$ cat src/rtl/ofs_plat_reset_release_seq.sv
`default_nettype none
// ============================================================================
// Module   : ofs_plat_reset_release_seq
// Purpose  : Fans one reset source out to NUM_OUTPUTS active-low resets that
//            are held for a minimum time and then released in index order.
// Revision : 1.0  initial release
// ============================================================================
module ofs_plat_reset_release_seq #(
    parameter int NUM_OUTPUTS       = 4,
    parameter int MIN_ASSERT_CYCLES = 16,
    parameter int STAGE_DELAY       = 8,
    parameter int READY_TIMEOUT     = 256
) (
    input  logic                   clk,
    input  logic                   reset,
    input  logic                   soft_reset_req,
    input  logic [NUM_OUTPUTS-1:0] stage_ready,
    output logic [NUM_OUTPUTS-1:0] reset_n_out,
    output logic                   all_released,
    output logic                   busy,
    output logic                   err_timeout
);

    localparam int c_max_ab  = (MIN_ASSERT_CYCLES > STAGE_DELAY) ? MIN_ASSERT_CYCLES : STAGE_DELAY;
    localparam int c_max_val = (c_max_ab > READY_TIMEOUT) ? c_max_ab : READY_TIMEOUT;
    localparam int c_cnt_w   = $clog2(c_max_val + 1);
    localparam int c_idx_w   = (NUM_OUTPUTS > 1) ? $clog2(NUM_OUTPUTS) : 1;

    localparam logic [c_cnt_w-1:0]   c_cnt_one  = c_cnt_w'(1);
    localparam logic [c_cnt_w-1:0]   c_cnt_sat  = {c_cnt_w{1'b1}};
    localparam logic [c_cnt_w:0]     c_one_ext  = (c_cnt_w + 1)'(1);
    localparam logic [c_cnt_w:0]     c_min      = (c_cnt_w + 1)'(MIN_ASSERT_CYCLES);
    localparam logic [c_cnt_w:0]     c_delay    = (c_cnt_w + 1)'(STAGE_DELAY);
    localparam logic [c_cnt_w:0]     c_tmo      = (c_cnt_w + 1)'(READY_TIMEOUT);
    localparam logic [c_idx_w:0]     c_idx_one  = (c_idx_w + 1)'(1);
    localparam logic [c_idx_w:0]     c_last_idx = (c_idx_w + 1)'(NUM_OUTPUTS - 1);
    localparam logic [NUM_OUTPUTS-1:0] c_bit0   = NUM_OUTPUTS'(1);

    typedef enum logic [1:0] {
        S_HOLD = 2'd0,
        S_WAIT = 2'd1,
        S_DONE = 2'd2
    } state_t;

    state_t                 r_state, w_state;
    logic [c_cnt_w-1:0]     r_cnt, w_cnt;
    logic [c_idx_w-1:0]     r_idx, w_idx;
    logic [NUM_OUTPUTS-1:0] r_rst_n, w_rst_n;
    logic                   r_all, w_all;
    logic                   r_busy, w_busy;
    logic                   r_err, w_err;

    logic                   w_source;
    logic [c_cnt_w-1:0]     w_cnt_inc;
    logic [c_cnt_w:0]       w_elapsed;
    logic [c_idx_w:0]       w_idx_inc;
    logic                   w_ready_ok;
    logic                   w_to;

    assign w_source  = reset | soft_reset_req;
    assign w_cnt_inc = (r_cnt == c_cnt_sat) ? r_cnt : (r_cnt + c_cnt_one);
    // In WAIT, r_cnt holds (edges since the last release) - 1 at the sampling edge.
    assign w_elapsed = {1'b0, r_cnt} + c_one_ext;
    assign w_idx_inc = {1'b0, r_idx} + c_idx_one;
    assign w_ready_ok = (w_elapsed >= c_delay) && stage_ready[r_idx];
    assign w_to       = (READY_TIMEOUT != 0) && (w_elapsed >= c_tmo);

    always_comb begin
        w_state = r_state;
        w_cnt   = r_cnt;
        w_idx   = r_idx;
        w_rst_n = r_rst_n;
        w_err   = r_err;

        if (w_source) begin
            w_state = S_HOLD;
            w_cnt   = '0;
            w_idx   = '0;
            w_rst_n = '0;
            if (reset) begin
                w_err = 1'b0;
            end
        end else begin
            case (r_state)
                S_HOLD: begin
                    if ({1'b0, r_cnt} >= c_min) begin
                        w_rst_n = c_bit0;
                        w_cnt   = '0;
                        w_idx   = '0;
                        w_state = (NUM_OUTPUTS == 1) ? S_DONE : S_WAIT;
                    end else begin
                        w_cnt = w_cnt_inc;
                    end
                end
                S_WAIT: begin
                    if (w_ready_ok || w_to) begin
                        w_rst_n = r_rst_n | (c_bit0 << w_idx_inc);
                        w_cnt   = '0;
                        w_idx   = w_idx_inc[c_idx_w-1:0];
                        if (!w_ready_ok) begin
                            w_err = 1'b1;
                        end
                        if (w_idx_inc == c_last_idx) begin
                            w_state = S_DONE;
                        end
                    end else begin
                        w_cnt = w_cnt_inc;
                    end
                end
                S_DONE: begin
                    w_state = S_DONE;
                end
                default: begin
                    w_state = S_HOLD;
                    w_cnt   = '0;
                    w_idx   = '0;
                    w_rst_n = '0;
                end
            endcase
        end

        // Status flags are computed from next-state values so they move on the release edge.
        w_all  = &w_rst_n;
        w_busy = (w_state != S_DONE);
    end

    always_ff @(posedge clk) begin
        if (reset) begin
            r_state <= S_HOLD;
            r_cnt   <= '0;
            r_idx   <= '0;
            r_rst_n <= '0;
            r_all   <= 1'b0;
            r_busy  <= 1'b1;
            r_err   <= 1'b0;
        end else begin
            r_state <= w_state;
            r_cnt   <= w_cnt;
            r_idx   <= w_idx;
            r_rst_n <= w_rst_n;
            r_all   <= w_all;
            r_busy  <= w_busy;
            r_err   <= w_err;
        end
    end

    assign reset_n_out  = r_rst_n;
    assign all_released = r_all;
    assign busy         = r_busy;
    assign err_timeout  = r_err;

endmodule
`default_nettype wire

$ cat config.mk
export PLATFORM = ihp-sg13g2
export DESIGN_NAME = ofs_plat_reset_release_seq
export DESIGN_NICKNAME = d
export VERILOG_FILES = /design/src/rtl/ofs_plat_reset_release_seq.sv
export SDC_FILE = /design/constraint.sdc
export NUM_CORES = 1
export LEC_CHECK = 0
export ABC_AREA = 1
export BUFFER_PORTS_ARGS = -buffer_cell sg13g2_buf_2
export CORE_AREA = 22 22 85 88
export CTS_BUF_LIST = sg13g2_buf_4 sg13g2_buf_8
export CTS_CLUSTER_SIZE = 8
export DETAILED_ROUTE_END_ITERATION = 12
export DIE_AREA = 0 0 107 110
export PLACE_DENSITY = 0.74
export SYNTH_ARGS = -nofsm -noshare
export SYNTH_HDL_FRONTEND = slang
export SYNTH_SLANG_ARGS = --single-unit
$ cat constraint.sdc
create_clock -name clk -period 1.9 [get_ports clk]
set_input_delay 0.19 -clock clk [delete_from_list [all_inputs] [get_ports clk]]
set_output_delay 0.19 -clock clk [all_outputs]
set_load 0.005 [all_outputs]
=== Yosys cells after proc, flatten, opt, wreduce, memory -nomap -nowiden ===
Index checks and enable logic that the tools add are counted.

* Divide/modulo/power cells: 0
* Bitwise operators: 5
* Equal/unequal tests: 7
* Add/sub/neg operators: 3
* $lt $le $gt $ge: 4
* $mul: 0
* Multiplexer cells: 22
* Reduce and logical (&&, ||, !) cells: 7
* Shift-type cells: 1

{| class="wikitable"
|+ Operators with widths
! operator !! number
|-
| 9-bit 2-to-1 mux || 3
|-
| 9-bit one-hot mux with 3 select lines || 1
|-
| 2-bit 2-to-1 mux || 6
|-
| 4-bit 2-to-1 mux || 3
|-
| 2-bit one-hot mux with 3 select lines || 2
|-
| 4-bit one-hot mux with 3 select lines || 1
|-
| 9-bit by 1-bit adder with 10-bit output (second input constant) || 1
|-
| 10-bit by 4-bit >= comparator with 1-bit output (second input constant) || 1
|-
| 10-bit by 9-bit >= comparator with 1-bit output (second input constant) || 1
|-
| 9-bit by 1-bit adder with 9-bit output (second input constant) || 1
|-
| 9-bit equality test (second input constant) || 1
|-
| 9-bit by 5-bit >= comparator with 1-bit output (second input constant) || 1
|-
| 4-bit AND reduction || 2
|-
| 2-bit != test (second input constant) || 3
|-
| 1-bit 2-to-1 mux || 5
|-
| 4-bit OR || 1
|-
| 1-bit by 3-bit left shift with 4-bit output (first input constant) || 1
|-
| 2-bit by 1-bit adder with 3-bit output (second input constant) || 1
|-
| 3-bit by 2-bit equality test with 1-bit output (second input constant) || 1
|-
| 2-bit by 3-bit < comparator with 1-bit output (second input constant) || 1
|-
| 1-bit NOT || 3
|-
| 3-bit AND reduction || 1
|-
| 1-bit binary-select mux with 2-bit select || 1
|-
| 2-bit by 1-bit equality test with 1-bit output (second input constant) || 1
|-
| other kinds (6) || 6
|}

* Memories kept: 0
* Logic and storage cells: 56
* Latch bits: 0
* Input bits: 7
* Register bits after elaboration: 20
* Memory bits (read-only): 0
* Output and inout port bits: 7
* Memory bits (writable): 0

=== Logic depth before layout (Yosys ltp) ===
Gate-level depths: netlist (run 1).

* Depth after elaboration: 8
* Depth in mapped cells: 10
* Mapped depth without buffers: 10

=== Worst setup path before layout (run 1) ===
No wires, ideal clock.

* Kind: register -> register
* Start point: reg r_cnt[2]
* End point: reg r_all, in the netlist all_released
* Required time: 1.779 ns
* Slack: 0.854 ns
* Cell stages (with the launch flop): 8
* Arrival: 0.926 ns
* Period minus slack after synthesis: 1.046 ns
* Cells stage by stage: dfrbpq_1 -> nand3_1 -> nor3_2 -> nand4_1 -> nand2_1 -> nand3_1 -> nand2_1 -> nor2b_2

* Longest elaborated chain between the ends: 8

{| class="wikitable"
|+ RTL lines
! what !! RTL line !! source
|-
| start: declaration || 46 || <nowiki>logic [c_cnt_w-1:0] r_cnt, w_cnt;</nowiki>
|-
| start signal: assignment || 138 || <nowiki>r_cnt <= w_cnt;</nowiki>
|-
| 9-bit by 1-bit adder with 10-bit output || 63 || <nowiki>assign w_elapsed = {1'b0, r_cnt} + c_one_ext;</nowiki>
|-
| 10-bit by 4-bit >= comparator with 1-bit output || 65 || <nowiki>assign w_ready_ok = (w_elapsed >= c_delay) && stage_ready[r_idx];</nowiki>
|-
| 1-bit logical AND || 65 ||
|-
| 1-bit logical OR || 96 || <nowiki>if (w_ready_ok || w_to) begin</nowiki>
|-
| 4-bit 2-to-1 mux || 96 ||
|-
| 4-bit one-hot mux with 3 select lines (*) || 84 || <nowiki>case (r_state)</nowiki>
|-
| 4-bit 2-to-1 mux (*) || 75 || <nowiki>if (w_source) begin</nowiki>
|-
| 4-bit AND reduction (*) || 123 || <nowiki>w_all = &w_rst_n;</nowiki>
|-
| end signal: assignment || 141 || <nowiki>r_all <= w_all;</nowiki>
|-
| end: declaration || 49 || <nowiki>logic r_all, w_all;</nowiki>
|}

Every way passes the cells marked *; elsewhere a longest branch is shown, timed or not.
A chain may end at the register's enable or synchronous reset.

=== Worst setup path after layout (run 1) ===
Same ends and word-level chain as after synthesis.

==> results.md, run 1 <==
* CP arrival at 1.36 ns
* Max-fanout violation count at 0
* Port bufs at 13
* Count of final hold-check violations at 0
* Comb pwr share at around 2.3%
* Crit-path max FO at 5
* Drt drc at 0
* Top FF cell, synth: dfrbpq_1
* Setup Fix Bufs, Post-CTS at 0
* Via count at between 800 and 900
* CTS tree: built
* Hold crit path type: in2reg
* Fraction of layout cells with a size suffix above 1 at between 10% and 20%
* Setup Total Neg Slack at 0 ns
* Core Footprint at 4040 µm²
* Status: completed
* Critical path class: reg2reg
* Crit-path cells: nand3_1 -> nor3_2 -> nand4_1 -> nand2_1 -> nand3_1 -> nand2_1 -> nor2b_2
* Hold bufs inserted after CTS at 0
* Clk pin slew, worst setup/hold paths at 0.04 ns
* XOR/XNOR share of the synthesized area at 1.61%
* Cell total after placement at 153
* Sequential area share after synthesis at 51.7%
* Clk_skew at 0.00214 ns
* Vias in the first global route at 872
* Worst R2R End: all_released
* Final min period at about 1.3 ns
* Die area at around 12000 µm²
* Well Taps at 0
* Largest area contributor in the netlist: dfrbpq_1
* GR Util Metal4 at 0.204%
* First drt pass iteration count at 4
* Seq pwr share at between 70% and 80%
* Root Buffer: buf_4
* Hold_sp: reset
* Switching share of total power at 13.2%
* Clock Power Share at 24.8%
* Routed len/inst at 20.3 µm
* Crit end category: flop
* Flops & latches, synth at 19
* IO Count at 14
* Post-synthesis compound-gate area fraction at under 10%
* Starting density of the core at 44.6%
* Final core utilization at 52.9%
* PD cells at 347 nW/µm²
* Hold EP: err_timeout
* H-Tree Depth at 2
* Total track usage at 4.17%
* Routed length on Metal3 at 1370 µm
* Internal Power at 0.000643 W
* Largest family of logic cells by synthesized area: simple AND/OR/NAND/NOR gates
* Worst setup SP type: flop
* WL Metal4 at 100 µm
* Clock buffer depth at 2
* Post-synth cell types at 24
* Slew HR at 87.4%
* DPL Wire Length at 2560 µm
* R2R depth at 7
* Worst path max stage delay at 0.21 ns
* Switching pwr at roughly 0.0001 W
* Die Wd at roughly 110 µm
* Area grow syn2layout at 18.5%
* Nets at 167
* Synth cell count leaders: nand2_1 (24), dfrbpq_1 (19), nand3_1 (14), inv_1 (13), nor2_1 (13)
* RSZ-0062 raised after global routing: false
* LEAKAGE at about 120 nW
* Non-Filler Instances at 159
* Global-route wire length before repair at 5210 µm
* Gr ovfl total at 0
* Total Routed Length at 3230 µm
* Post-route cell area at 2140 µm²
* Syn Area/Cell at 14.9 µm²
* Cells on Worst Hold Path at 2
* Max stage delay cell, worst path: dfrbpq_1
* Row cnt at 17
* Worst R2R Setup Slack at 0.60 ns
* Syn Std Cell Area at 1800 µm²
* Vias per cell at 5.44
* Antenna violations before repair at 0
* Cells after Synth at 121
* Mux cell area share after synthesis at 0%
* Synth top area share at between 50% and 60%
* DIE HEIGHT at about 110 µm
* Top post-synthesis cells by area: dfrbpq_1 (52%), nand2_1 (9.7%), nand3_1 (7.0%)
* WP data required at 1.96 ns
* Final Slew Violations at 0
* Reg2reg start: r_cnt[2]
* Starting DRT DRC Count at 59
* Slew @ Worst Pin at 0.315 ns
* Worst vdd ir at between 4 and 5 mV
* Clk Latency, worst-skew pair at 0.18 ns
* Placed cell area at 2060 µm²
* Inserted Diodes at 0
* Metal2 wire length at approximately 1800 µm
* Num CTS Buffers at 5
* Max frequency at 770 MHz
* Final setup fails at 0
* Largest net degree at the start of global routing at 9
* GR peak layer: Metal2
* YS warnings at 1
* Post-synthesis simple-gate area fraction at between 30% and 40%
* Cts repair resizes at 0
* Final period util at 68.4%
* Metal3 Usage GRT at between 6 and 7%
* Clk sinks at 19
* Routed Antenna Nets at 0
* Metal2 Usage GRT at 10.4%
* Most common cell in the netlist: nand2_1
* Gpl congestion at 0.495
* Max cap viols at 0
-- per-stage QoR --
stage / hold WS [ns] / worst slack [ns] / power, W
finish: 0.132 / 0.601 / 0.000742
global route: 0.133 / 0.452 / 0.000763
CTS: 0.128 / 0.603 / 0.000748
detailed placement: 0.287 / 0.615 / 0.000563
global placement: 0.279 / 0.690 / 0.000563
floorplan: 0.243 / 0.854 / 0.000556
-- layer usage --
metal,vias up,part of all wire [%]
Metal4,0,3.1
Metal5,-,0
Metal2,372,54
Metal1,475,-
Metal3,18,42
-- kinds of logic (layout without fill, tap and decap cells) --
group | count (synthesis) | after routing
AO/OA/AOI/OAI | 15 | 15
AND/OR/NAND/NOR | 70 | 70
XOR/XNOR | 2 | 2
buffers and inverters | 14 | 34
flip-flops | 19 | 19
other | 1 | 19
-- cells in the final DEF, fill, tap and decap left out, types with 2 or more instances in the layout --
cell / count
a21oi_1: 9
buf_2: 13
buf_4: 5
dfrbpq_1: 19
inv_1: 14
nand2_1: 24
nand3_1: 14
nand4_1: 6
nor2_1: 13
nor2_2: 2
nor2b_1: 3
o21ai_1: 4
tiehi: 19
-- state kept, by name, indices dropped and copies added (netlist names) --
register / count
r_cnt: 8
reset_n_out: 4
r_idx: 2
r_state: 2
all_released: 1
busy: 1
err_timeout: 1
-- power by group through the flow --
stage	combinational (W)	clock [W]	sequential, W
after floorplan	0.00000962	0	0.000546
after global placement	0.0000161	0	0.000546
after detailed placement	0.0000166	0	0.000547
after CTS	0.0000166	0.000192	0.000540
after global routing	0.0000195	0.000204	0.000540
final	0.0000172	0.000184	0.000540
-- worst max-delay path: cells and delay by family, from the launching register on --
kind | cells | cell delay [ns]
DFF | 1 | 0.21
and+or+nand+nor | 7 | 0.97
-- worst max path at each step --
| stage | from | endpoint | cells after the start |
|---|---|---|---|
| 2_1_floorplan | r_cnt[2] | all_released | 7 |
| 5_1_grt | r_cnt[0] | all_released | 7 |
| 4_1_cts | r_cnt[2] | all_released | 8 |
| 6_report | r_cnt[2] | all_released | 7 |
| 3_5_place_dp | r_cnt[2] | all_released | 8 |
| 3_3_place_gp | r_cnt[2] | all_released | 7 |
-- layout make-up --
cell class                 count  area [µm²]
multi-input combinational     87         786
sequential                    19         931
timing repair buffer          14         125
inverter                      14        78.0
clock buffer                   5        72.6
clock inverter                 1        5.44
fill                         244        1910
tie                           19         138
Power figures use the tool's default switching activity.
==> run 2: changes to the inputs <==
clock period = 1.2 ns   (was 1.9 ns; I/O delays follow)
==> run 2 against run 1 <==
  * Critical path depth is 1 higher
  * Sequential share of layout area is 2.8 points lower
  * Flip-flop and latch count stayed put
  * Clock power is 60% higher
  * Global-route usage is 0.14 points higher
  * Non-clock buffer count is 18 higher
  * Total power is 59% higher
  * Die area stayed put
  * Final area is 7.4% higher
  * Worst setup slack worse by 0.59 ns
  * First-iteration DRC count is 6.8% higher
  * Critical endpoint is now reset_n_out[3]
  * Highest routed layer is now Metal5
==> results.md, run 2 (synthesis results as in run 1) <==
* Status: completed
* Max frequency at 842 MHz (+9.5%)
* WP data required at 1.26 ns (-0.70 ns)
* Routed len/inst at 19.5 µm (-4.0%)
* Nets at 185 (+11%)
* Well Taps at 0 (unchanged)
* Final min period at 1.19 ns (-0.112 ns)
* Die area at 11800 µm² (unchanged)
* Crit-path max FO at 4 (-1)
* Critical path class: reg2reg
* Max reg flops at 8 (unchanged)
* Commonest cells after routing, fill and taps aside: nand2_1 (22), tiehi (19), buf_1 (18)
* FF+latch area at 936 µm² (+0.58%)
* Switching pwr at 0.000160 W (+63%)
* Num CTS Buffers at 5 (unchanged)
* Fraction of layout cells with a size suffix above 1 at 20.9% (+3.9 points)
* Core Footprint at 4040 µm² (unchanged)
* Global-route wire length before repair at 5460 µm (+4.8%)
* PD cells at 515 nW/µm² (+48%)
* Setup Total Neg Slack at 0 ns (unchanged)
* Cell total after placement at 164 (+7.2%)
* Root Buffer: buf_4
* Area grow syn2layout at 27.3%
* DIE HEIGHT at 110 µm (unchanged)
* CP arrival at 1.25 ns (-0.11 ns)
* Max-fanout violation count at 0 (unchanged)
* Clock Power Share at 24.9% (about the same)
* Largest net degree at the start of global routing at 9 (unchanged)
* Final period util at 98.9% (+31 points)
* Final Slew Violations at 0 (unchanged)
* First drt pass iteration count at 4 (unchanged)
* Die Wd at 107 µm (unchanged)
* Port bufs at 13 (unchanged)
* H-Tree Depth at 2 (unchanged)
* Comb pwr share at 2.5% (+0.2 points)
* Slew HR at 91.6% (+4.1 points)
* Total track usage at 4.31% (+0.14 points)
* Cells on Worst Hold Path at 2 (unchanged)
* Internal Power at 0.00102 W (+59%)
* Leading cell type in the layout, fill and taps excluded: nand2_1
* R2R depth at 8 (+1)
* Total Routed Length at 3450 µm (+6.8%)
* Worst vdd ir at 3.48 mV (-29%)
* Routed Antenna Nets at 0 (unchanged)
* Hold crit path type: in2reg
* Crit end category: flop
* Filler cells at 242 (-0.82%)
* Vias in the first global route at 954 (+9.4%)
* Antenna violations before repair at 0 (unchanged)
* Row cnt at 17 (unchanged)
* CTS tree: built
* Clk pin slew, worst setup/hold paths at 0.04 ns (about the same)
* Drt drc at 0 (unchanged)
* Pre-CTS WS at 0.00562 ns (-0.610 ns)
* Inserted Diodes at 0 (unchanged)
* Vias per cell at 5.67 (+4.3%)
* Clock buffer depth at 2 (unchanged)
* Clk_skew at 0.00362 ns (+0.00148 ns)
* Final setup fails at 0 (unchanged)
* Clk sinks at 19 (unchanged)
* Worst setup SP type: flop
* Slew @ Worst Pin at 0.211 ns (-0.104 ns)
* Multi-input logic area at 802 µm² (+2.1%)
* Seq pwr share at 72.6% (-0.3 points)
* Starting density of the core at 44.6% (unchanged)
* RSZ-0062 raised after global routing: true
* LEAKAGE at 116 nW (-6.9%)
* Count of final hold-check violations at 0 (unchanged)
* DPL Wire Length at 2610 µm (+2.1%)
* Gpl congestion at 0.498 (+0.44%)
* Max cap viols at 0 (unchanged)
* Clk Latency, worst-skew pair at 0.19 ns (about the same)
* Final Worst Setup Slack at 0.0130 ns (-0.588 ns)
* Switching share of total power at 13.5% (+0.27 points)
* Via count at 1004 (+16%)
* Most flop-heavy register: r_cnt
* Starting DRT DRC Count at 63 (+6.8%)
* WHS at 0.0550 ns (-0.0770 ns)
* Gr ovfl total at 0 (unchanged)
* Non-Filler Instances at 177 (+11%)
* IO Count at 14 (unchanged)
* Hold bufs inserted after CTS at 0 (unchanged)
## run 2: changes by cell type in the layout (fill, tap and decap cells not counted), sizes merged
cell	before	now
buf	19	37
## run 2: worst paths after layout
kind | start | endpoint | slack, ns
worst max-delay path | r_cnt[0] | reset_n_out[3] | 0.01
worst min-delay path | reset | err_timeout | 0.05
worst max register to register | r_cnt[0] | reset_n_out[3] | 0.01
worst min register to register | err_timeout | err_timeout | 0.29
## run 2: final cells by class
cell class,count,share of cell area (%)
clock inverter,1,0.237
clock buffer,5,3.16
sequential,19,40.8
timing repair buffer,32,11.2
inverter,14,3.56
multi-input combinational,87,35.0
tie,19,6.01
## run 2: metal layers
layer	routed length (µm)	track usage, %	vias up
Metal2	1740	11.3	435
Metal3	1420	6.46	54
Metal5	2	0	-
Metal1	-	-	513
Metal4	280	0	2
## run 2: per-stage QoR
| step | total power [W] | utilization (%) | cell area, µm² |
|---|---|---|---|
| 2_1_floorplan | 0.000880 | - | 1930 |
| 3_3_place_gp | 0.000891 | 52.9 | 2140 |
| 3_5_place_dp | 0.000892 | 52.9 | 2140 |
| 4_1_cts | 0.00119 | 55.1 | 2230 |
| 5_1_grt | 0.00122 | 56.8 | 2290 |
| 6_report | 0.00118 | 56.8 | 2290 |
## run 2: power groups by stage
stage | clock [W] | combinational, W | sequential (W)
after floorplan | 0 | 0.0000152 | 0.000865
after global placement | 0 | 0.0000262 | 0.000865
after detailed placement | 0 | 0.0000268 | 0.000865
after CTS | 0.000309 | 0.0000269 | 0.000855
after global routing | 0.000331 | 0.0000343 | 0.000856
final | 0.000294 | 0.0000298 | 0.000857
## run 2: critical path, stage by stage (launching register included)
cell	delay (ns)
dfrbpq_2	0.20
nand3_1	0.12
nor3_2	0.12
nand4_1	0.16
buf_1	0.11
nand2_2	0.05
nand3_1	0.13
buf_1	0.11
a21oi_2	0.05
## run 2: timing repair
action                     in CTS  in global routing
setup endpoints to repair       1                 11
setup buffers                   1                  6
gates resized for setup         1                  9
pin swaps                       1                  5
==> run 3: changes to the inputs <==
clock period = 1.1 ns   (was 1.2 ns; I/O delays follow)
==> run 3 against run 2 <==
  * The run now ends with setup timing unresolved
  * Worst setup slack got worse by 0.052 ns
  * Non-clock buffer count increased by 14
  * Sequential share of layout area decreased by 2.1 points
  * Final cell count increased by 7.9%
  * Core utilization increased by 3.5 points
  * Sequential power increased by 9.0%
  * First-iteration DRC count increased by 90%
  * Total power increased by 10%
  * Highest routed layer is now Metal4
==> results.md, run 3 (synthesis results as in run 1) <==
* Most flop-heavy register: r_cnt
* Hold crit path type: in2reg
* Crit end category: flop
* Clk sinks at 19 (unchanged)
* Area grow syn2layout at 35.1%
* Die area at 11800 µm² (unchanged)
* Starting density of the core at 44.6% (unchanged)
* LEAKAGE at 109 nW (-5.6%)
* Global-route wire length before repair at 5760 µm (+5.6%)
* Starting DRT DRC Count at 120 (+90%)
* Filler cells at 223 (-7.9%)
* Reg2reg start: r_cnt[4]
* Critical path endpoint: r_cnt[5]
* Cells on Worst Hold Path at 2 (unchanged)
* DPL Wire Length at 2610 µm (about the same)
* Vias per cell at 5.31 (-6.3%)
* Commonest cells after routing, fill and taps aside: buf_1 (30), nand2_1 (21), tiehi (19)
* Worst setup SP type: flop
* Core Footprint at 4040 µm² (unchanged)
* Row cnt at 17 (unchanged)
* Port bufs at 13 (unchanged)
* Antenna violations before repair at 0 (unchanged)
* Cell total after placement at 174 (+6.1%)
* Inserted Diodes at 0 (unchanged)
* Clk_skew at 0.00409 ns (+0.000467 ns)
* PD cells at 533 nW/µm² (+3.6%)
* Vias in the first global route at 995 (+4.3%)
* Crit-path max FO at 4 (unchanged)
* Status: finished, violations left
* Final min period at 1.14 ns (-0.0475 ns)
* Critical path class: reg2reg
* Gpl congestion at 0.496 (-0.30%)
* R2R depth at 8 (unchanged)
* Final setup fails at 6 (+6)
* Placed cell area at 2210 µm² (+3.4%)
* Max cap viols at 0 (unchanged)
* RSZ-0062 raised after global routing: true
* Root Buffer: buf_4
* Worst R2R End: r_cnt[5]
* IO Count at 14 (unchanged)
* Total Routed Length at 3580 µm (+3.9%)
* Final period util at 104% (+4.7 points)
* Nets at 199 (+7.6%)
* Via count at 1015 (+1.1%)
* Max-fanout violation count at 0 (unchanged)
* Max frequency at 878 MHz (+4.2%)
* Leading cell type in the layout, fill and taps excluded: buf_1
* Final core utilization at 60.3% (+3.5 points)
* Drt drc at 0 (unchanged)
* Worst Setup SP: r_cnt[4]
* CP arrival at 1.20 ns (-0.05 ns)
* Worst vdd ir at 3.02 mV (-13%)
* Count of final hold-check violations at 0 (unchanged)
* WP data required at 1.16 ns (-0.10 ns)
* Routed len/inst at 18.7 µm (-3.8%)
* Pre-CTS WS at -0.0642 ns (-0.0699 ns)
* Largest net degree at the start of global routing at 9 (unchanged)
* Final Worst Setup Slack at -0.0394 ns (-0.0525 ns)
* CTS tree: built
* Final Slew Violations at 0 (unchanged)
* Die Wd at 107 µm (unchanged)
* Gr ovfl total at 0 (unchanged)
* Max reg flops at 8 (unchanged)
* Clk pin slew, worst setup/hold paths at 0.04 ns (about the same)
* Post-route cell area at 2430 µm² (+6.2%)
* Slew @ Worst Pin at 0.238 ns (+0.0272 ns)
* Hold bufs inserted after CTS at 0 (unchanged)
* Fraction of layout cells with a size suffix above 1 at 26.2% (+5.3 points)
* Non-Filler Instances at 191 (+7.9%)
* Clk Latency, worst-skew pair at 0.18 ns (about the same)
* Routed Antenna Nets at 0 (unchanged)
* Slew HR at 90.5% (-1.1 points)
* Num CTS Buffers at 5 (unchanged)
* H-Tree Depth at 2 (unchanged)
* Failing checks: setup timing
* Worst R2R Setup Slack at -0.04 ns (-0.05 ns)
* Clock buffer depth at 2 (unchanged)
* Total track usage at 4.51% (+0.20 points)
* First drt pass iteration count at 4 (unchanged)
* Well Taps at 0 (unchanged)
* DIE HEIGHT at 110 µm (unchanged)
* Setup Total Neg Slack at -0.129 ns (-0.129 ns)
==> run 3: cell types whose count changed in the layout (fill, tap and decap cells not counted), moves of 2 or more <==
cell,delta
buf_2,+2
a21oi_2,+2
a21oi_1,-2
buf_1,+12
nor2_1,-4
nor2_2,+4
dfrbpq_2,+3
dfrbpq_1,-3
==> run 3: routing by layer <==
metal   wire length [µm]  vias to the layer above  track usage [%]
Metal5                 0                        -                0
Metal4               166                        0            0.163
Metal3              1470                       38             6.82
Metal2              1940                      440             11.6
Metal1                 -                      537                -
==> run 3: through the flow <==
| stage | hold WS [ns] | total power, W |
|---|---|---|
| floorplan | 0.163 | 0.000960 |
| global placement | 0.236 | 0.000973 |
| detailed placement | 0.241 | 0.000974 |
| CTS | 0.0466 | 0.00130 |
| global route | 0.0487 | 0.00133 |
| finish | 0.0496 | 0.00130 |
==> run 3: how the worst min path moves through the flow <==
stage	from	to
2_1_floorplan	reset	err_timeout
3_3_place_gp	reset	err_timeout
3_5_place_dp	reset	err_timeout
4_1_cts	reset	err_timeout
5_1_grt	reset	err_timeout
6_report	reset	err_timeout
==> run 3: timing repair <==
| action | in CTS | in global routing |
|---|---|---|
| pin swaps | 3 | 8 |
| setup endpoints to repair | 7 | 16 |
| setup buffers | 8 | 5 |
| gates resized for setup | 7 | 16 |
==> run 3: layout make-up <==
cell class	instances	area, µm²	area share (%)
Inverter	14	83.5	3.43
Timing Repair Buffer	46	363	14.9
Clock buffer	5	72.6	2.98
Sequential cell	19	942	38.7
Clock inverter	1	5.44	0.224
Multi-Input combinational cell	87	831	34.1
Tie cell	19	138	5.66
==> run 3: power breakdown <==
group | internal (W) | switching (W)
sequential | 0.000933 | 0.00000157
combinational | 0.0000121 | 0.0000217
clock | 0.000170 | 0.000160
total | 0.00111 | 0.000183
==> run 3: worst max-delay path: stages (launching register included) <==
cell      delay [ns]
dfrbpq_2        0.19
nor4_2          0.20
nand2_1         0.11
nand2_2         0.05
nand3_1         0.16
buf_1           0.12
inv_2           0.03
nand3_1         0.07
a21oi_1         0.08
